[config.mk]
export PLATFORM = ihp-sg13g2
export DESIGN_NAME = spike_rate_decoder
export DESIGN_NICKNAME = d
export VERILOG_FILES = /design/src/rtl/spike_pkg.sv /design/src/rtl/sat_counter.sv /design/src/rtl/spike_rate_decoder.sv
export SDC_FILE = /design/constraint.sdc
export NUM_CORES = 1
export LEC_CHECK = 0
export BUFFER_PORTS_ARGS = -buffer_cell sg13g2_buf_4
export CAP_MARGIN = 15
export CORE_MARGIN = 20
export CORE_UTILIZATION = 59
export DETAILED_ROUTE_END_ITERATION = 16
export PLACE_DENSITY = 0.86
export SETUP_SLACK_MARGIN = 0.02
export SYNTH_ARGS = -nofsm -noshare
export SYNTH_HDL_FRONTEND = slang
export SYNTH_SLANG_ARGS = --single-unit
[constraint.sdc]
create_clock -name clk -period 1.7 [get_ports clk]
set_input_delay 0.34 -clock clk [delete_from_list [all_inputs] [get_ports clk]]
set_output_delay 0.34 -clock clk [all_outputs]
set_load 0.005 [all_outputs]
[src/rtl/spike_pkg.sv]
// Shared types and default widths for the spike rate decoder.
package spike_pkg;

   localparam int unsigned WINDOW_W_DEF = 8;
   localparam int unsigned COUNT_W_DEF  = 8;

   typedef enum logic [1:0] {
      StIdle,
      StCount,
      StHold
   } state_e;

endpackage

[src/rtl/sat_counter.sv]
// Up-counter with synchronous clear that sticks at all-ones instead of wrapping.
module sat_counter #(
   parameter int unsigned Width = 8
) (
   input  logic             clk,
   input  logic             reset,
   input  logic             clear,
   input  logic             inc,
   output logic [Width-1:0] count,
   output logic             sat
);

   logic [Width-1:0] count_q;

   assign count = count_q;
   assign sat   = &count_q;

   always_ff @(posedge clk) begin
      if (reset || clear) begin
         count_q <= '0;
      end else if (inc && !sat) begin
         count_q <= count_q + Width'(1);
      end
   end

endmodule

[src/rtl/spike_rate_decoder.sv]
// Counts spikes over a programmable window and reports the rate and, when
// SPIKE_RATE_DECODER_ISI_EN is defined, the minimum inter-spike interval.
module spike_rate_decoder
   import spike_pkg::*;
#(
   parameter int unsigned WINDOW_W = WINDOW_W_DEF,
   parameter int unsigned COUNT_W  = COUNT_W_DEF
) (
   input  logic                clk,
   input  logic                reset,
   input  logic                spike_in,
   input  logic                start,
   input  logic [WINDOW_W-1:0] window_len,
   output logic                busy,
   output logic [COUNT_W-1:0]  rate_out,
   output logic [COUNT_W-1:0]  isi_min,
   output logic                valid,
   input  logic                ready
);

   state_e              state_q, state_d;
   logic [WINDOW_W-1:0] remain_q, remain_d;
   logic [COUNT_W-1:0]  rate_q, rate_d;
   logic [COUNT_W-1:0]  spike_cnt, count_next;
   logic                spike_sat;
   logic                accept, sample, spike, last;

   assign accept = (state_q == StIdle) && start;
   assign sample = (state_q == StCount);
   assign spike  = sample && spike_in;
   assign last   = sample && (remain_q == WINDOW_W'(1));

   sat_counter #(
      .Width(COUNT_W)
   ) u_spike_cnt (
      .clk  (clk),
      .reset(reset),
      .clear(accept),
      .inc  (spike),
      .count(spike_cnt),
      .sat  (spike_sat)
   );

   // Result must include a spike on the final sample, so look one step ahead.
   assign count_next = (spike && !spike_sat) ? spike_cnt + COUNT_W'(1) : spike_cnt;

   always_comb begin
      state_d  = state_q;
      remain_d = remain_q;
      rate_d   = rate_q;
      unique case (state_q)
         StIdle: begin
            if (start) begin
               state_d  = StCount;
               remain_d = (window_len == '0) ? WINDOW_W'(1) : window_len;
            end
         end
         StCount: begin
            if (remain_q == WINDOW_W'(1)) begin
               state_d = StHold;
               rate_d  = count_next;
            end else begin
               remain_d = remain_q - WINDOW_W'(1);
            end
         end
         StHold: begin
            if (ready) begin
               state_d = StIdle;
            end
         end
         default: state_d = StIdle;
      endcase
   end

   always_ff @(posedge clk) begin
      if (reset) begin
         state_q  <= StIdle;
         remain_q <= '0;
         rate_q   <= '0;
      end else begin
         state_q  <= state_d;
         remain_q <= remain_d;
         rate_q   <= rate_d;
      end
   end

   assign busy     = (state_q != StIdle);
   assign valid    = (state_q == StHold);
   assign rate_out = rate_q;

`ifdef SPIKE_RATE_DECODER_ISI_EN
   logic               have_q;
   logic [COUNT_W-1:0] gap, isi_now, min_q, min_next, isi_q;
   logic               gap_sat;

   // Gap counts non-spike samples since the previous spike.
   sat_counter #(
      .Width(COUNT_W)
   ) u_gap_cnt (
      .clk  (clk),
      .reset(reset),
      .clear(accept || spike),
      .inc  (sample && !spike_in),
      .count(gap),
      .sat  (gap_sat)
   );

   assign isi_now  = gap_sat ? '1 : gap + COUNT_W'(1);
   assign min_next = (spike && have_q && (isi_now < min_q)) ? isi_now : min_q;

   always_ff @(posedge clk) begin
      if (reset) begin
         have_q <= 1'b0;
         min_q  <= '1;
         isi_q  <= '1;
      end else if (accept) begin
         have_q <= 1'b0;
         min_q  <= '1;
      end else if (sample) begin
         if (spike_in) begin
            have_q <= 1'b1;
         end
         min_q <= min_next;
         if (last) begin
            isi_q <= min_next;
         end
      end
   end

   assign isi_min = isi_q;
`else
   assign isi_min = '1;
`endif

endmodule

==> out/qor.csv <==
stage,metric,value,unit
setup_path,WP data required,1.77,ns
drt,Avg WL per Cell,21.6,um
synthesis,"count leader, synth",dfrbpq_1,
placement,Placed Cells,215,
global_route,first-pass GRT wire length,7980,um
setup_path,slowest CP cell,nor3_1,
synthesis,Yosys top cell area share,0.495,
setup_path,WS Path Type,flop to flop,
drt,vias per cell,5.61,
clocking,Num CTS Buffers,5,
layout,layout cell share with drive strength beyond 1,0.135,
clocking,Skew-Pair Late Insertion Delay,0.19,ns
outcome,status,"finished, final reports clean",
drt,DRC violations left,0,
timing,worst-margin pin slew,0.335,ns
layout,Fillers,196,
clocking,Setup Buffers After CTS,0,
synthesis,Mapped Area,0.00257,mm2
setup_path,crit-path cells,nand2b_1 > buf_1 > nor3_1 > a21oi_1 > or3_2 > a21oi_1,
global_route,overall routing resource usage,0.0659,
synthesis,yosys warns,1,
floorplanning,I/O pin cnt,31,
setup_path,beginning of the critical path,state_q[0],
setup_path,Worst EP arrival,1.41,ns
synthesis,Syn Inst Count,169,
layout,fin cells,222,
clocking,Worst-path clk slew,0.07,ns
drt,drt total wl,4800,um
clocking,CTS resizes,0,
clocking,# clock sinks,26,
hold_path,"Endpoint, Worst Hold",remain_q[3],
clocking,CTS tree,built,
drt,wire length on Metal4,110,um
synthesis,#FFs+latches synth,26,
timing,setup TNS,0,ns
drt,max layer used,Metal4,
synthesis,Synth area leader,dfrbpq_1,
floorplanning,# rows,16,
clocking,clock buffer depth,2,
placement,Post-DP HPWL,4030,um
layout,area delta synth->final,20.7,%
synthesis,sequential area share after synthesis,0.495,
timing,Slew Limit Fails,0,
synthesis,ranking of synthesized cells by area,"dfrbpq_1, a21oi_1, nand2_1",
timing,clk_skew,0.00307,ns
power,Worst VDD drop,2.58,mV
setup_path,Setup crit start kind,flop,
hold_path,worst hold path class,input pin to flop,
setup_path,CP endpoint kind,flop,
synthesis,top post-synthesis cells by count,"dfrbpq_1, nand2_1, nor2_1",
layout,post-layout net count,235,
global_route,initial antenna violation count,0,
power,Static Leak,65.5,nW
global_route,largest net degree at the start of global routing,9,
timing,pins over their fanout limit,0,
drt,Metal3 WL,2210,um
floorplanning,die footprint,0.0112,mm2
floorplanning,die width,106,um
timing,Tcrit/Tclk final,0.786,
drt,DR pass1 iterations,4,
setup_path,R2R depth,6,
drt,WL Metal2,2480,um
setup_path,Most Frequent Cell on Critical Path,a21oi_1,
synthesis,Avg Inst Size Synth,15.2,um2
timing,relative slew slack,0.866,
synthesis,main flop type after synthesis,dfrbpq_1,
clocking,cts hold-fix bufs,0,
layout,footprint of the multi-input gates,0.00110,mm2
global_route,total gr overflow,0,
layout,ANT cells,0,
layout,FF+latch area,0.00127,mm2
drt,DR iter-0 viols,58,
drt,"antenna viol nets, final",0,
floorplanning,n_taps,0,
hold_path,Hold Startpoint,reset,
setup_path,R2R setup slack,0.36,ns
timing,Final Hold Fails,0,
global_route,number of global-route vias before repair,1278,
flow_run,Max Cap Viol,0,
setup_path,Reg2Reg Capture Point,rate_out[6],
synthesis,unique cell type count in the Yosys netlist,29,
placement,GP Congestion,0.535,
floorplanning,Initial Util,0.646,
drt,total number of vias,1246,
timing,Final min period,1.34,ns
placement,IO Port Bufs,22,
timing,Final setup viols,0,
setup_path,CP max stage delay,0.26,ns
clocking,Clock Tree Root,buf_2,
timing,RSZ-0062 raised after global routing,no,
floorplanning,Die Y,106,um
clocking,H-Tree Depth,2,
setup_path,reg-to-reg startpoint,state_q[0],
floorplanning,Core Area,0.00398,mm2
setup_path,"critical path fanouts, max",6,
power,PwrDens,380,mW/mm2
hold_path,hold path cells,2,
timing,f_max,0.748,GHz
[cells by family (layout without fill, tap and decap cells)]
kind of cell           after synthesis  after routing  synth area share
multiplexers                         2              2            0.0141
AND/OR/NAND/NOR                     84             84             0.296
buffers and inverters               27             47            0.0748
flip-flops                          26             26             0.495
AO/OA/AOI/OAI                       29             29             0.116
other                                1             34           0.00282
[stage by stage]
stage	hold WS, ns	area [um2]	setup slack [ns]	power [mW]	utilization
after floorplan	0.279	2810	0.594	0.973	-
final	0.297	3100	0.363	1.18	0.780
after global routing	0.264	3100	0.237	1.23	0.780
after CTS	0.284	3100	0.377	1.18	0.780
after global placement	0.290	3050	0.467	1.01	0.766
after detailed placement	0.298	3050	0.406	1.01	0.766
[state kept, by name, summed over array words and instances (netlist names)]
| signal | cells |
|---|---|
| rate_out | 8 |
| state_q | 2 |
| u_spike_cnt.count | 8 |
| remain_q | 8 |
[area by class of cell]
class                      instances  area share
tie                               34      0.0795
clock inverter                     2     0.00351
multi-input combinational        115       0.354
clock buffer                       5      0.0146
inverter                          12      0.0211
sequential                        26       0.411
timing repair buffer              28       0.117
[worst max-delay path by stage]
| stage | endpoint | slack [ns] | cells past startpoint |
|---|---|---|---|
| global route | rate_out[6] | 0.24 | 6 |
| global placement | rate_out[6] | 0.47 | 6 |
| detailed placement | rate_out[6] | 0.41 | 6 |
| CTS | rate_out[6] | 0.38 | 6 |
| floorplan | rate_out[6] | 0.59 | 5 |
| finish | rate_out[6] | 0.36 | 6 |
[routing by layer]
metal   global-route usage  up-vias
Metal1                   -      669
Metal2               0.169      547
Metal3               0.103       30
Metal4                   0        0
Metal5                   0        -
[worst max-delay path, delay by kind of cell, from the launching register on]
kind / cells / cell delay, ns
AO/OA/AOI/OAI: 2 / 0.22
AND/OR/NAND/NOR: 3 / 0.63
buffers and inverters: 1 / 0.16
flip-flops: 1 / 0.23
[cells in the final DEF (no fill, tap or decap), drive strengths merged]
| cell type | instances |
|---|---|
| dfrbpq | 26 |
| o21ai | 5 |
| inv | 14 |
| nor4 | 3 |
| nand2 | 18 |
| a221oi | 5 |
| nor3 | 12 |
| nor2 | 17 |
| nand4 | 3 |
| mux2 | 2 |
| tiehi | 34 |
| a21o | 1 |
| nor2b | 3 |
| or4 | 2 |
| nand3b | 1 |
| or2 | 3 |
| nand3 | 5 |
| buf | 33 |
| and2 | 5 |
| and4 | 1 |
| nand2b | 6 |
| or3 | 3 |
| a22oi | 3 |
| a21oi | 15 |
| and3 | 2 |
[power breakdown]
group | internal [mW] | switching, mW | total [mW]
logic | 0.0535 | 0.0799 | 0.133
clock network | 0.0627 | 0.116 | 0.179
registers | 0.853 | 0.0156 | 0.868
total | 0.969 | 0.212 | 1.18
Note: power is estimated with default switching activity, not from simulation.
